File: src/rtl/kgp_ctrl_pkg.sv
// Shared types and encodings for the KGP-RISC main control sequencer:
// FSM states, opcodes, alu_op classes, pc_src and wb_sel selects.
package kgp_ctrl_pkg;

  typedef enum logic [2:0] {
    ST_FETCH  = 3'd0,
    ST_DECODE = 3'd1,
    ST_EXEC   = 3'd2,
    ST_MEM    = 3'd3,
    ST_WB     = 3'd4,
    ST_TRAP   = 3'd5
  } state_e;

  // Sequencing class of an instruction; decides the path after EXEC.
  typedef enum logic [2:0] {
    CL_ALU   = 3'd0,
    CL_LW    = 3'd1,
    CL_SW    = 3'd2,
    CL_BCOND = 3'd3,
    CL_B     = 3'd4,
    CL_BR    = 3'd5,
    CL_BL    = 3'd6,
    CL_ILL   = 3'd7
  } class_e;

  localparam logic [5:0] OP_RTYPE = 6'b000000;
  localparam logic [5:0] OP_ADDI  = 6'b000001;
  localparam logic [5:0] OP_COMPI = 6'b000010;
  localparam logic [5:0] OP_LW    = 6'b000011;
  localparam logic [5:0] OP_SW    = 6'b000100;
  localparam logic [5:0] OP_BLTZ  = 6'b000101;
  localparam logic [5:0] OP_BZ    = 6'b000110;
  localparam logic [5:0] OP_BNZ   = 6'b000111;
  localparam logic [5:0] OP_B     = 6'b001000;
  localparam logic [5:0] OP_BR    = 6'b001001;
  localparam logic [5:0] OP_BL    = 6'b001010;

  localparam logic [2:0] ALU_R     = 3'b000;
  localparam logic [2:0] ALU_MEM   = 3'b001;
  localparam logic [2:0] ALU_BLTZ  = 3'b010;
  localparam logic [2:0] ALU_BZ    = 3'b011;
  localparam logic [2:0] ALU_BNZ   = 3'b100;
  localparam logic [2:0] ALU_ADDI  = 3'b101;
  localparam logic [2:0] ALU_COMPI = 3'b110;
  localparam logic [2:0] ALU_ILL   = 3'b111;

  localparam logic [1:0] PC_SRC_SEQ = 2'b00;
  localparam logic [1:0] PC_SRC_BRT = 2'b01;
  localparam logic [1:0] PC_SRC_REG = 2'b10;

  localparam logic [1:0] WB_ALU  = 2'b00;
  localparam logic [1:0] WB_MEM  = 2'b01;
  localparam logic [1:0] WB_LINK = 2'b10;

endpackage

File: src/rtl/kgp_opcode_decode.sv
// Combinational opcode decode into alu_op class, immediate select,
// sequencing class and legality; the FSM registers the results in DECODE.
module kgp_opcode_decode import kgp_ctrl_pkg::*; #(
  parameter int OPC_W = 6
) (
  input  logic [OPC_W-1:0] opcode_i,
  output logic [2:0]       alu_op_o,
  output logic             alu_src_o,
  output class_e           class_o,
  output logic             legal_o
);

  always_comb begin
    alu_op_o  = ALU_ILL;
    alu_src_o = 1'b0;
    class_o   = CL_ILL;
    legal_o   = 1'b1;
    case (opcode_i)
      OP_RTYPE: begin alu_op_o = ALU_R;     class_o = CL_ALU; end
      OP_ADDI:  begin alu_op_o = ALU_ADDI;  class_o = CL_ALU;   alu_src_o = 1'b1; end
      OP_COMPI: begin alu_op_o = ALU_COMPI; class_o = CL_ALU;   alu_src_o = 1'b1; end
      OP_LW:    begin alu_op_o = ALU_MEM;   class_o = CL_LW;    alu_src_o = 1'b1; end
      OP_SW:    begin alu_op_o = ALU_MEM;   class_o = CL_SW;    alu_src_o = 1'b1; end
      OP_BLTZ:  begin alu_op_o = ALU_BLTZ;  class_o = CL_BCOND; end
      OP_BZ:    begin alu_op_o = ALU_BZ;    class_o = CL_BCOND; end
      OP_BNZ:   begin alu_op_o = ALU_BNZ;   class_o = CL_BCOND; end
      OP_B:     begin alu_op_o = ALU_R;     class_o = CL_B;     end
      OP_BR:    begin alu_op_o = ALU_R;     class_o = CL_BR;    end
      OP_BL:    begin alu_op_o = ALU_R;     class_o = CL_BL;    end
      default:  legal_o = 1'b0;
    endcase
  end

endmodule

File: src/rtl/kgp_main_control.sv
// Multi-cycle fetch/decode/exec/mem/wb sequencer; memories stall it by withholding ack.
// KGP_CTRL_TRAP_EN: illegal opcodes trap instead of retiring as NOPs.
module kgp_main_control import kgp_ctrl_pkg::*; #(
  parameter int OPC_W    = 6,
  parameter int WAIT_MAX = 255
) (
  input  logic             clk,
  input  logic             rst,
  input  logic [31:0]      instr,
  output logic             imem_req,
  input  logic             imem_ack,
  output logic             dmem_req,
  output logic             dmem_we,
  input  logic             dmem_ack,
  output logic             ir_we,
  output logic             pc_we,
  output logic [1:0]       pc_src,
  input  logic             br_cond,
  output logic [2:0]       alu_op,
  output logic [OPC_W-1:0] func,
  output logic             alu_src,
  output logic             reg_we,
  output logic [1:0]       wb_sel,
  output logic             trap,
  output logic [2:0]       state_o
);

  state_e           state_q, state_d;
  class_e           class_q, class_d, dec_class;
  logic [2:0]       alu_op_q, alu_op_d, dec_alu_op;
  logic [OPC_W-1:0] func_q, func_d, opcode;
  logic             alu_src_q, alu_src_d, dec_alu_src, dec_legal;
  logic             trap_q, trap_d, run_q, waiting;
  logic [7:0]       wait_q, wait_d;
  logic             unused_instr_bits;

  assign opcode            = instr[31 -: OPC_W];
  assign unused_instr_bits = ^instr[31-OPC_W:OPC_W];

  kgp_opcode_decode #(.OPC_W(OPC_W)) u_dec (
    .opcode_i  (opcode),
    .alu_op_o  (dec_alu_op),
    .alu_src_o (dec_alu_src),
    .class_o   (dec_class),
    .legal_o   (dec_legal)
  );

  always_comb begin
    state_d   = state_q;
    class_d   = class_q;
    alu_op_d  = alu_op_q;
    func_d    = func_q;
    alu_src_d = alu_src_q;
    trap_d    = trap_q;
    imem_req  = 1'b0;
    dmem_req  = 1'b0;
    dmem_we   = 1'b0;
    ir_we     = 1'b0;
    pc_we     = 1'b0;
    pc_src    = PC_SRC_SEQ;
    reg_we    = 1'b0;
    waiting   = 1'b0;
    case (state_q)
      // run_q keeps the request low for the cycle in which reset is released
      ST_FETCH: if (run_q) begin
        imem_req = 1'b1;
        if (imem_ack) begin
          ir_we   = 1'b1;
          pc_we   = 1'b1;
          state_d = ST_DECODE;
        end else begin
          waiting = 1'b1;
        end
      end
      ST_DECODE: begin
        alu_op_d  = dec_alu_op;
        func_d    = (opcode == OP_RTYPE) ? instr[OPC_W-1:0] : '0;
        alu_src_d = dec_alu_src;
        class_d   = dec_class;
        if (dec_legal) begin
          state_d = ST_EXEC;
        end else begin
`ifdef KGP_CTRL_TRAP_EN
          state_d = ST_TRAP;
          trap_d  = 1'b1;
`else
          state_d = ST_FETCH;
`endif
        end
      end
      ST_EXEC: begin
        case (class_q)
          CL_LW, CL_SW: state_d = ST_MEM;
          CL_BCOND: begin pc_src = PC_SRC_BRT; pc_we = br_cond; state_d = ST_FETCH; end
          CL_B:     begin pc_src = PC_SRC_BRT; pc_we = 1'b1;    state_d = ST_FETCH; end
          CL_BR:    begin pc_src = PC_SRC_REG; pc_we = 1'b1;    state_d = ST_FETCH; end
          CL_BL:    begin pc_src = PC_SRC_BRT; pc_we = 1'b1;    state_d = ST_WB;    end
          default:  state_d = ST_WB;
        endcase
      end
      ST_MEM: begin
        dmem_req = 1'b1;
        dmem_we  = (class_q == CL_SW);
        if (dmem_ack) state_d = (class_q == CL_SW) ? ST_FETCH : ST_WB;
        else          waiting = 1'b1;
      end
      ST_WB: begin
        reg_we  = 1'b1;
        state_d = ST_FETCH;
      end
      ST_TRAP: state_d = ST_TRAP;
      default: state_d = ST_FETCH;
    endcase

    // Any cycle that is not an unacknowledged wait restarts the count.
    wait_d = 8'd0;
    if (waiting) begin
      if (wait_q == 8'(WAIT_MAX - 1)) begin
        state_d = ST_TRAP;
        trap_d  = 1'b1;
      end else begin
        wait_d = wait_q + 8'd1;
      end
    end
  end

  always_ff @(posedge clk) begin
    if (rst) begin
      state_q   <= ST_FETCH;
      class_q   <= CL_ALU;
      alu_op_q  <= '0;
      func_q    <= '0;
      alu_src_q <= 1'b0;
      trap_q    <= 1'b0;
      run_q     <= 1'b0;
      wait_q    <= 8'd0;
    end else begin
      state_q   <= state_d;
      class_q   <= class_d;
      alu_op_q  <= alu_op_d;
      func_q    <= func_d;
      alu_src_q <= alu_src_d;
      trap_q    <= trap_d;
      run_q     <= 1'b1;
      wait_q    <= wait_d;
    end
  end

  assign alu_op  = alu_op_q;
  assign func    = func_q;
  assign alu_src = alu_src_q;
  assign trap    = trap_q;
  assign state_o = state_q;
  assign wb_sel  = (class_q == CL_LW) ? WB_MEM :
                   (class_q == CL_BL) ? WB_LINK : WB_ALU;

endmodule

File: config.mk
export PLATFORM = asap7
export DESIGN_NAME = kgp_main_control
export DESIGN_NICKNAME = d
export VERILOG_FILES = /design/src/rtl/kgp_ctrl_pkg.sv /design/src/rtl/kgp_opcode_decode.sv /design/src/rtl/kgp_main_control.sv
export SDC_FILE = /design/constraint.sdc
export NUM_CORES = 1
export LEC_CHECK = 0
export BUFFER_PORTS_ARGS = -buffer_cell BUFx4_ASAP7_75t_R
export CAP_MARGIN = 20
export CORE_ASPECT_RATIO = 1.5
export CORE_MARGIN = 3
export CORE_UTILIZATION = 40
export CORNER = TC
export DETAILED_ROUTE_END_ITERATION = 10
export GPL_ROUTABILITY_DRIVEN = 1
export PLACE_DENSITY = 0.73
export SLEW_MARGIN = 40
export SYNTH_ARGS = -nofsm -noshare
export SYNTH_HDL_FRONTEND = slang
export SYNTH_SLANG_ARGS = --single-unit
File: constraint.sdc
# times in ps, capacitances in fF
create_clock -name clk -period 340 [get_ports clk]
set_input_delay 68 -clock clk [delete_from_list [all_inputs] [get_ports clk]]
set_output_delay 68 -clock clk [all_outputs]
set_load 5 [all_outputs]
After elaboration in Yosys (flattened, before gate mapping) --
Cells that the tools add are included.
Operators by class: add/sub/neg operators 1, eq/ne operators 22, mux-type cells 33, bitwise gates (word level) 1, reduce and logical (&&, ||, !) cells 14
Operator list (count):
- 3-bit one-hot mux with 7 select lines | 2
- 6-bit by 3-bit == test with 1-bit output (second input constant) | 4
- 6-bit by 4-bit == test with 1-bit output (second input constant) | 3
- 3-bit two-way mux | 6
- 3-bit OR reduction | 6
- 3-bit == test (second input constant) | 5
- 3-bit one-hot mux with 5 select lines | 1
- 1-bit two-way mux | 14
- 3-bit by 2-bit == test with 1-bit output (second input constant) | 4
- 6-bit by 2-bit == test with 1-bit output (second input constant) | 2
- 11-bit OR reduction | 1
- 8-bit by 1-bit adder with 8-bit output (second input constant) | 1
- 8-bit == test (second input constant) | 1
- 2-bit two-way mux | 4
- 4-bit OR reduction | 2
- 3-bit by 1-bit == test with 1-bit output (second input constant) | 2
- 6-bit by 1-bit == test with 1-bit output (second input constant) | 1
- 6-bit logical NOT | 1
- 6-bit two-way mux | 1
- 1-bit one-hot mux with 2 select lines | 3
- 3-bit one-hot mux with 2 select lines | 1
- 2-bit one-hot mux with 2 select lines | 1
- 2-bit OR reduction | 2
- 3-bit logical NOT | 1
- 2 further kinds | 2
Storage, ports and cells: bits in registers 26, bits of input ports 37, output and inout port bits 24, logic and storage cells 79

Logic depth before layout (Yosys ltp) --
Gate-level depths: netlist of run 1.
depth after elaboration 7, gate-level depth with buffers 6, depth with buffers taken out 5

Modules after synthesis --
Synthesis of run 1 repeated with hierarchy kept, for this count alone.
Second synthesis, totals: cells, all modules 178, area, all modules 21.695 um^2
Modules (own cells, without submodules):
- kgp_main_control | times used 1, cells an instance 148, area each 18.458 um^2, seq. area each 7.582 um^2
- kgp_opcode_decode | times used 1, cells an instance 30, area each 3.237 um^2, seq. area each 0.000 um^2

Least setup slack after synthesis of run 1 --
No wires, ideal clock.
path kind reg2out, from register state_q[0], in the netlist state_o[0], to output pc_we, arrival 224.8 ps, data required time 272.0 ps, path slack 47.2 ps, stages on the path, launching flop included 5, buffers on the path 1, cell sequence DFFHQNx1 > BUFx2 > AND4x1 > AND2x2 > OR2x2
On the way: cells in the longest elaborated chain, start to end 2, elaborated cells between the ends (all ways) 3, classes of those cells 1 x eq/ne; 1 x mux; 1 x reduce/logical
Ends and longest elaborated chain:
- from (decl) | RTL line kgp_main_control.sv:28 | state_e state_q, state_d;
- from (signal assigned) | RTL line kgp_main_control.sv:138 | state_q <= state_d;
- 3-bit by 2-bit == test with 1-bit output or 3-bit logical NOT (tied branches) | RTL line kgp_main_control.sv:63 | case (state_q)
- 1-bit one-hot mux with 2 select lines * | RTL line kgp_main_control.sv:63
- to (decl) | RTL line kgp_main_control.sv:16 | output logic pc_we,
Mark *: on every way between the ends. The rest lies on a longest branch, timed or not.

Final worst setup path of run 1 --
from register state_q[2], in the netlist state_o[2], to output pc_we
Same word-level chain as after synthesis.

==> summary.md, run 1 <==
| Metric | Value |
|---|---|
| Max IR drop VDD | `2.77 mV` |
| Worst-Margin Slew | `75.1 ps` |
| Max transition margin | `0.765` |
| Post-DP HPWL | `roughly 400 um` |
| Clock H-tree levels | `1` |
| Final GP Congestion | `0.475` |
| Clk sinks | `26` |
| # diodes | `0` |
| Mean Syn Cell Area | `0.128 um2` |
| Largest family of logic cells by synthesized area | `simple AND/OR/NAND/NOR gates` |
| Post-route ant nets | `0` |
| Drt initial violations | `14` |
| Die height | `about 15 um` |
| Fmax | `3030 MHz` |
| CP Max Fanout | `7` |
| TritonCTS buffer count | `3` |
| Period utilization | `0.971` |
| Max stage delay cell, worst path | `DFFHQNx2` |
| WL/cell | `about 1.8 um` |
| Critical Path Source Type | `register` |
| Adder-cell share of the synthesized area | `0` |
| RSZ-0062 raised after global routing | `no` |
| Netlist cell types | `34` |
| Buf/Inv on CP | `1` |
| CORE AREA | `48.4 um2` |
| Max-slew violation count | `0` |
| Area grow syn2layout | `29.7%` |
| PwrDens | `~6100 nW/um2` |
| Worst Path Arrival | `approximately 260 ps` |
| Post-Syn Area | `20.5 um2` |
| Endpoint class of the critical path | `output pin` |
| Drt total wl | `just under 500 um` |
| Simple-gate share of the synthesized area | `0.297` |
| CTS clk-pin slew, worst paths | `44 ps` |
| Overall Global Routing Usage | `0.0326` |
| CTS Buffer Depth | `2` |
| Number of global-route vias before repair | `1484` |
| Fill cell count | `roughly 260` |
| Pleak | `26.4 nW` |
| Post-synthesis xor/xnor area fraction | `0.0392` |
| # hold bufs at CTS | `0` |
| Skew final | `a little over 5 ps` |
| Gr ovfl total | `0` |
| Global-route wire length before repair | `slightly above 700 um` |
| Sequential area share after synthesis | `0.371` |
| Setup TNS | `0 ps` |
| Largest net degree at the start of global routing | `16` |
| Hold WC Path Type | `in -> reg` |
| Ys Warns | `1` |
| I/O Buffers | `40` |
| # DRC | `0` |
| Placed Area | `~26 um2` |
| Worst EP required | `272 ps` |
| Num ports | `61` |
| Die area | `175 um2` |
| Nets | `239` |
| Final Hold Viols | `0` |
| Crit-path cells | `AND2x2 -> OA211x2 -> OR2x2 -> BUFx4` |
| Worst skew pair latency | `52 ps` |
| # setup viols final | `0` |
| Post-synthesis compound-gate area fraction | `0.213` |
| CP delay by family, top | `flip-flops` |
| Yosys reg bits | `26` |
| Crit path kind | `reg -> out` |
| Syn nets | `197` |
| Final Cell Area | `26.5 um2` |
| CTS tree | `done` |
| Outcome | `finished, final reports clean` |
| DR vias | `1560` |
| Synth Flop Type | `DFFHQNx1` |
| Crit path largest cell delay | `85 ps` |
| MaxCap Viol Count | `0` |
| Asr flop ratio synth | `0` |
| Routed vias/inst | `5.93` |
| DR pass1 iterations | `2` |
| Fraction of layout cells with a size suffix above 1 | `0.478` |
| Clock root buffer | `BUFx2` |
| Cell Rows | `31` |
| Post-layout minimum cycle time | `330 ps` |
| Chip Width | `11.8 um` |
| Cells after Synth | `160` |
| Starting Density | `0.423` |
## registers in the layout (all words and copies together), names as in the netlist
| signal | cells |
|---|---|
| wait_q | 8 |
| state_o | 3 |
| trap | 1 |
| alu_op | 3 |
| alu_src | 1 |
| class_q | 3 |
| func | 6 |
| run_q | 1 |
## cells in the final DEF, fill, tap and decap left out, types with 4 or more instances in the layout
master / netlist / routed
INVx1: 19 / 19
DFFHQNx1: 26 / 23
BUFx3: 0 / 5
AOI21x1: 5 / 5
BUFx4: 0 / 40
OA211x2: 4 / 4
AND2x2: 15 / 15
NOR2x1: 5 / 5
AND3x1: 10 / 10
AO21x1: 6 / 6
OA21x2: 5 / 5
OR4x1: 5 / 5
AO22x1: 6 / 6
NAND2x1: 5 / 5
OR3x1: 9 / 9
OR2x2: 4 / 4
## stage by stage
stage / setup slack (ps) / power, mW / util / cells / hold slack [ps]
after global placement: 60.5 / 0.126 / 0.533 / 254 / 53.6
after global routing: 2.13 / 0.166 / 0.549 / 263 / 30.3
after floorplan: 47.2 / 0.118 / - / 160 / 52.0
after CTS: 0.806 / 0.161 / 0.539 / 258 / 30.9
final: 9.87 / 0.162 / 0.549 / 263 / 32.4
after detailed placement: 58.1 / 0.127 / 0.533 / 254 / 53.6
## cells in the mapped netlist (5+ instances only)
library cell	instances	area (um2)
NAND2x1	5	0.437
NOR2x1	5	0.437
AO21x1	6	0.525
AOI21x1	5	0.583
OR3x1	9	0.787
AND3x1	10	0.875
AND2x2	15	1.31
OA21x2	5	0.510
DFFHQNx1	26	7.58
AO22x1	6	0.787
BUFx2	8	0.583
INVx1	19	0.831
OR4x1	5	0.510
## cells by family after synthesis
logic type,Yosys count
AO/OA/AOI/OAI,35
buffers and inverters,30
XOR/XNOR,5
AND/OR/NAND/NOR,64
flip-flops,26
## power by group
part	total [mW]	switching, mW	internal (mW)	leakage, nW
clock network	0.0383	0.0279	0.0105	0.281
registers	0.0944	0.00254	0.0918	5.89
logic	0.0290	0.0140	0.0150	20.3
total	0.162	0.0444	0.117	26.4
## timing repair
item / in CTS / in global routing
setup endpoints to repair: 1 / 1
setup buffers: 0 / 5
gates resized for setup: 1 / 2
## worst paths after layout
kind	from	to	cells past startpoint	slack [ps]
setup / recovery	state_o[2]$_SDFF_PP0_	pc_we	4	10
hold / removal	rst	trap$_SDFFE_PP0P_	2	32
setup reg to reg	state_o[0]$_SDFF_PP0_	state_o[1]$_SDFF_PP0_	4	65
hold reg to reg	trap$_SDFFE_PP0P_	trap$_SDFFE_PP0P_	1	52
## layer usage
metal | routed length, um | global-route usage | vias to the layer above
M1 | - | - | 631
M2 | 157 | 0.0582 | 814
M3 | 221 | 0.0617 | 89
M4 | 56 | 0.0190 | 26
M5 | 47 | 0.0216 | 0
M6 | 0 | 0 | 0
M7 | 0 | 0 | -
## layout make-up
class                   instances  area [um2]  share of cell area
inverters                      22        1.05              0.0396
flip-flops and latches         26        7.63               0.287
clock buffers                   3       0.219             0.00824
well taps                      62        1.81              0.0681
clock inverters                 1      0.0729             0.00275
repair buffers                 45        4.52               0.170
multi-input cells             104        11.2               0.424
No activity file was read; power rests on OpenSTA's default activity.
==> inputs of run 2 (changes only) <==
GPL_TIMING_DRIVEN = 0   (was unset)
==> summary.md, run 2 (same netlist as run 1, synthesis figures left out) <==
| Metric | Value |
|---|---|
| Outcome | `finished, final reports clean` |
| Post-layout minimum cycle time | `329 ps` |
| Worst-Margin Slew | `between 60 and 70 ps` |
| Endpoint class of the critical path | `output pin` |
| Pleak | `26.2 nW` |
| FF/Latch Area | `~7.6 um2` |
| Clk sinks | `26` |
| Drt total wl | `about 450 um` |
| Max transition margin | `0.812` |
| Reg-to-reg slack, setup | `70 ps` |
| Post-DP HPWL | `375 um` |
| Fraction of layout cells with a size suffix above 1 | `0.478` |
| Area grow syn2layout | `29.7%` |
| Skew final | `5.94 ps` |
| WL/cell | `1.69 um` |
| Gr ovfl total | `0` |
| # setup viols final | `0` |
| Chip Width | `11.8 um` |
| # diodes | `0` |
| Number of global-route vias before repair | `1440` |
| Commonest non-fill, non-tap cells in the layout | `BUFx4 (36), DFFHQNx1 (24), INVx1 (19)` |
| Top reg by flops | `wait_q` |
| Nets | `241` |
| Die area | `about 170 um2` |
| Post-route ant nets | `0` |
| Worst EP required | `272 ps` |
| Hold WC Path Type | `in -> reg` |
| Setup TNS | `0 ps` |
| Clock root buffer | `BUFx2` |
| Final Total Pwr | `0.161 mW` |
| Final GP Congestion | `0.466` |
| Critical Path Source Type | `register` |
| Drt initial violations | `13` |
| Multi-input gate area | `11.2 um2` |
| Worst skew pair latency | `a little over 50 ps` |
| RSZ-0062 raised after global routing | `no` |
| Commonest non-fill, non-tap cell in the layout | `BUFx4` |
| Num ports | `61` |
| DR vias | `around 1.5k` |
| CORE AREA | `48.4 um2` |
| Cell Rows | `31` |
| CTS clk-pin slew, worst paths | `~42 ps` |
| PwrDens | `~6100 nW/um2` |
| Fill cell count | `269` |
| Fmax | `3040 MHz` |
| TritonCTS buffer count | `3` |
| Period utilization | `0.969` |
| Starting Density | `0.423` |
| MaxCap Viol Count | `0` |
| Routed vias/inst | `approximately 5.6` |
| Crit path kind | `reg -> out` |
| Final Hold Viols | `0` |
| Largest net degree at the start of global routing | `16` |
| # DRC | `0` |
| I/O Buffers | `36` |
| CP Max Fanout | `6` |
| Clock H-tree levels | `1` |
| Worst Path Arrival | `261 ps` |
| Die height | `14.8 um` |
| Largest register FFs | `8` |
| CTS Buffer Depth | `2` |
| Overall Global Routing Usage | `0.0308` |
| CTS tree | `done` |
| DR pass1 iterations | `4` |
| Global-route wire length before repair | `between 600 and 700 um` |
| Max-slew violation count | `0` |
| Max IR drop VDD | `about 2.7 mV` |
| # hold bufs at CTS | `0` |
-- run 2: changes by cell type in the layout (fill, tap and decap cells not counted) --
cell	before	now
BUFx3	5	4
BUFx2	3	10
DFFHQNx2	3	2
BUFx4	40	36
DFFHQNx1	23	24
-- run 2: layer usage --
metal | routed length (um) | vias up | GRT usage
M7 | 0 | - | 0
M6 | 0 | 0 | 0
M5 | 36 | 0 | 0.0172
M4 | 52 | 25 | 0.0204
M3 | 203 | 65 | 0.0579
M2 | 155 | 769 | 0.0562
M1 | - | 635 | -
-- run 2: final timing paths --
kind | depth (start not counted) | end | from
hold / removal | 2 | state_o[2]$_SDFF_PP0_ | rst
hold reg to reg | 1 | trap$_SDFFE_PP0P_ | trap$_SDFFE_PP0P_
setup reg to reg | 5 | wait_q[7]$_SDFF_PP0_ | wait_q[0]$_SDFF_PP0_
setup / recovery | 5 | pc_we | state_o[1]$_SDFF_PP0_
-- run 2: cell type report --
type / instances / share of cell area
timing repair buffer: 39 / 0.148
buffer: 8 / 0.0225
tap: 62 / 0.0681
inverter: 22 / 0.0396
sequential: 26 / 0.287
clock inverter: 1 / 0.00275
clock buffer: 3 / 0.00824
multi-input combinational: 104 / 0.424
-- run 2: worst max-delay path, cell delays in order (launching register included) --
cell and delay (ps):
DFFHQNx2 77, INVx3 16, AND2x2 26, OA211x2 37, OR2x2 23, BUFx4 30
-- run 2: power breakdown --
group | switching (mW) | internal (mW) | total [mW]
clock | 0.0275 | 0.0105 | 0.0380
sequential | 0.00147 | 0.0918 | 0.0933
combinational | 0.0149 | 0.0150 | 0.0299
-- run 2: stage by stage --
stage,util,instances,hold WS (ps),worst slack [ps],instance area [um2]
2_1_floorplan,-,160,52.0,47.2,20.5
3_3_place_gp,0.536,258,53.4,65.2,25.9
3_5_place_dp,0.536,258,54.7,64.5,25.9
4_1_cts,0.543,262,31.7,0.947,26.2
5_1_grt,0.549,265,32.6,1.68,26.5
6_report,0.549,265,33.3,10.5,26.5
-- run 2: timing repair --
action,4_1_cts,5_1_grt
gates resized for setup,1,2
setup buffers,0,3
setup endpoints to repair,1,1
==> inputs of run 3 (changes only) <==
==> constraint.sdc (replaced) <==
# times in ps, capacitances in fF
create_clock -name clk -period 340 [get_ports clk]
set_input_delay 51 -clock clk [delete_from_list [all_inputs] [get_ports clk]]
set_output_delay 51 -clock clk [all_outputs]
set_load 5 [all_outputs]
==> summary.md, run 3 (same netlist as run 1, synthesis figures left out) <==
| Metric | Value |
|---|---|
| CP Capture Point | `pc_we` |
| Fraction of layout cells with a size suffix above 1 | `0.460` |
| Number of global-route vias before repair | `1440` |
| CORE AREA | `~48 um2` |
| Die area | `175 um2` |
| Routed vias/inst | `5.68` |
| Clk sinks | `26` |
| # diodes | `0` |
| Max-slew violation count | `0` |
| Clock H-tree levels | `1` |
| Gr ovfl total | `0` |
| Die height | `14.8 um` |
| Worst-Margin Slew | `68.5 ps` |
| Chip Width | `between 10 and 15 um` |
| Fill cell count | `266` |
| Worst EP required | `289 ps` |
| CTS Buffer Depth | `2` |
| Drt total wl | `444 um` |
| Clock root buffer | `BUFx2` |
| Max IR drop VDD | `2.70 mV` |
| Endpoint class of the critical path | `output pin` |
| # setup viols final | `0` |
| PwrDens | `a little over 6000 nW/um2` |
| Fin util | `0.542` |
| Final GP Congestion | `0.466` |
| # DRC | `0` |
| Outcome | `finished, final reports clean` |
| Final std cells w/o fill | `262` |
| Worst reg2reg endpoint | `wait_q[7]$_SDFF_PP0_` |
| Hold WS | `around 16 ps` |
| Starting Density | `0.423` |
| Skew final | `5.64 ps` |
| Comb pwr share | `0.178` |
| Global-route wire length before repair | `686 um` |
| Area grow syn2layout | `28.2%` |
| Int Pwr | `between 0.1 and 0.15 mW` |
| RSZ-0062 raised after global routing | `no` |
| CP delay by family, top | `simple AND/OR/NAND/NOR gates` |
| # hold bufs at CTS | `0` |
| Max transition margin | `0.786` |
| Hold Path Origin | `rst` |
| Num ports | `61` |
| CP Max Fanout | `10` |
| Buf/Inv on CP | `2` |
| R2R depth | `5` |
| Largest register FFs | `8` |
| MaxCap Viol Count | `0` |
| DR pass1 iterations | `4` |
| Largest net degree at the start of global routing | `16` |
| WL/cell | `1.69 um` |
| Crit path depth | `5` |
| Post-CTS setup buffer count | `0` |
| CTS tree | `done` |
| Crit path largest cell delay | `69 ps` |
| Switching pwr | `0.0439 mW` |
| Drt initial violations | `12` |
| Source of the critical timing path | `state_o[0]$_SDFF_PP0_` |
| Reg-to-reg slack, setup | `70 ps` |
| FF/Latch Area | `around 7.6 um2` |
| Critical Path Source Type | `register` |
| # resized after CTS | `0` |
| Post-layout minimum cycle time | `321 ps` |
| Reg power frac | `0.584` |
| Hold WC Path Type | `in -> reg` |
| Clk pwr share | `0.238` |
| DR vias | `1489` |
| Setup TNS | `0 ps` |
| Period utilization | `0.944` |
| Fmax | `3110 MHz` |
| Sw frac | `0.274` |
| Hold Crit Depth | `2` |
| Max stage delay cell, worst path | `DFFHQNx1` |
| Commonest non-fill, non-tap cell in the layout | `BUFx4` |
| Final Total Pwr | `0.160 mW` |
| Final Hold Viols | `0` |
| Post-route ant nets | `0` |
| Post-DP HPWL | `375 um` |
| Crit-path cells | `BUFx2 -> AND4x1 -> AND2x2 -> OR2x2 -> BUFx4` |
| TritonCTS buffer count | `3` |
| Nets | `238` |
| I/O Buffers | `36` |
| Multi-input gate area | `11.2 um2` |
| Reg2reg start | `wait_q[0]$_SDFF_PP0_` |
| Top reg by flops | `wait_q` |
| Overall Global Routing Usage | `0.0308` |
| Crit path kind | `reg -> out` |
| Inst Count DP | `258` |
| Commonest non-fill, non-tap cells in the layout | `BUFx4 (36), DFFHQNx1 (26), INVx1 (19)` |
| Worst Path Arrival | `270 ps` |
| CTS clk-pin slew, worst paths | `43 ps` |
| Pleak | `roughly 26 nW` |
| Cell Rows | `31` |
| Worst skew pair latency | `52 ps` |
==> run 3: cell types whose count changed in the layout (fill, tap and decap cells not counted) <==
cell,before,now
BUFx3,4,0
DFFHQNx1,24,26
DFFHQNx2,2,0
BUFx2,10,11
==> run 3: worst min path at each step <==
| stage | end | slack (ps) |
|---|---|---|
| floorplan | trap$_SDFFE_PP0P_ | 52 |
| global placement | trap$_SDFFE_PP0P_ | 53 |
| detailed placement | trap$_SDFFE_PP0P_ | 55 |
| CTS | state_o[2]$_SDFF_PP0_ | 15 |
| global route | state_o[2]$_SDFF_PP0_ | 16 |
| finish | state_o[2]$_SDFF_PP0_ | 16 |
==> run 3: per-stage QoR <==
stage | setup slack [ps] | cell area [um2]
finish | 19.0 | 26.2
detailed placement | 71.8 | 25.9
CTS | 16.5 | 26.2
global placement | 72.6 | 25.9
floorplan | 64.2 | 20.5
global route | 8.05 | 26.2
==> run 3: power by group through the flow <==
stage | clock (mW) | combinational, mW | sequential [mW]
3_3_place_gp | 0 | 0.0289 | 0.0979
6_report | 0.0382 | 0.0286 | 0.0937
2_1_floorplan | 0 | 0.0198 | 0.0977
3_5_place_dp | 0 | 0.0289 | 0.0979
4_1_cts | 0.0390 | 0.0290 | 0.0937
5_1_grt | 0.0409 | 0.0301 | 0.0939
==> run 3: metal layers <==
layer  routed length [um]  global-route usage  up-vias
M3                    196              0.0579       69
M1                      -                   -      629
M4                     53              0.0204       25
M7                      0                   0        -
M6                      0                   0        0
M5                     36              0.0172        0
M2                    157              0.0562      766
==> run 3: area by class of cell <==
cell class                 count  area share
tap                           62      0.0689
clock inverter                 1     0.00278
sequential                    26       0.289
multi-input combinational    104       0.429
inverter                      22      0.0400
timing repair buffer          36       0.140
buffer                         8      0.0222
clock buffer                   3     0.00834
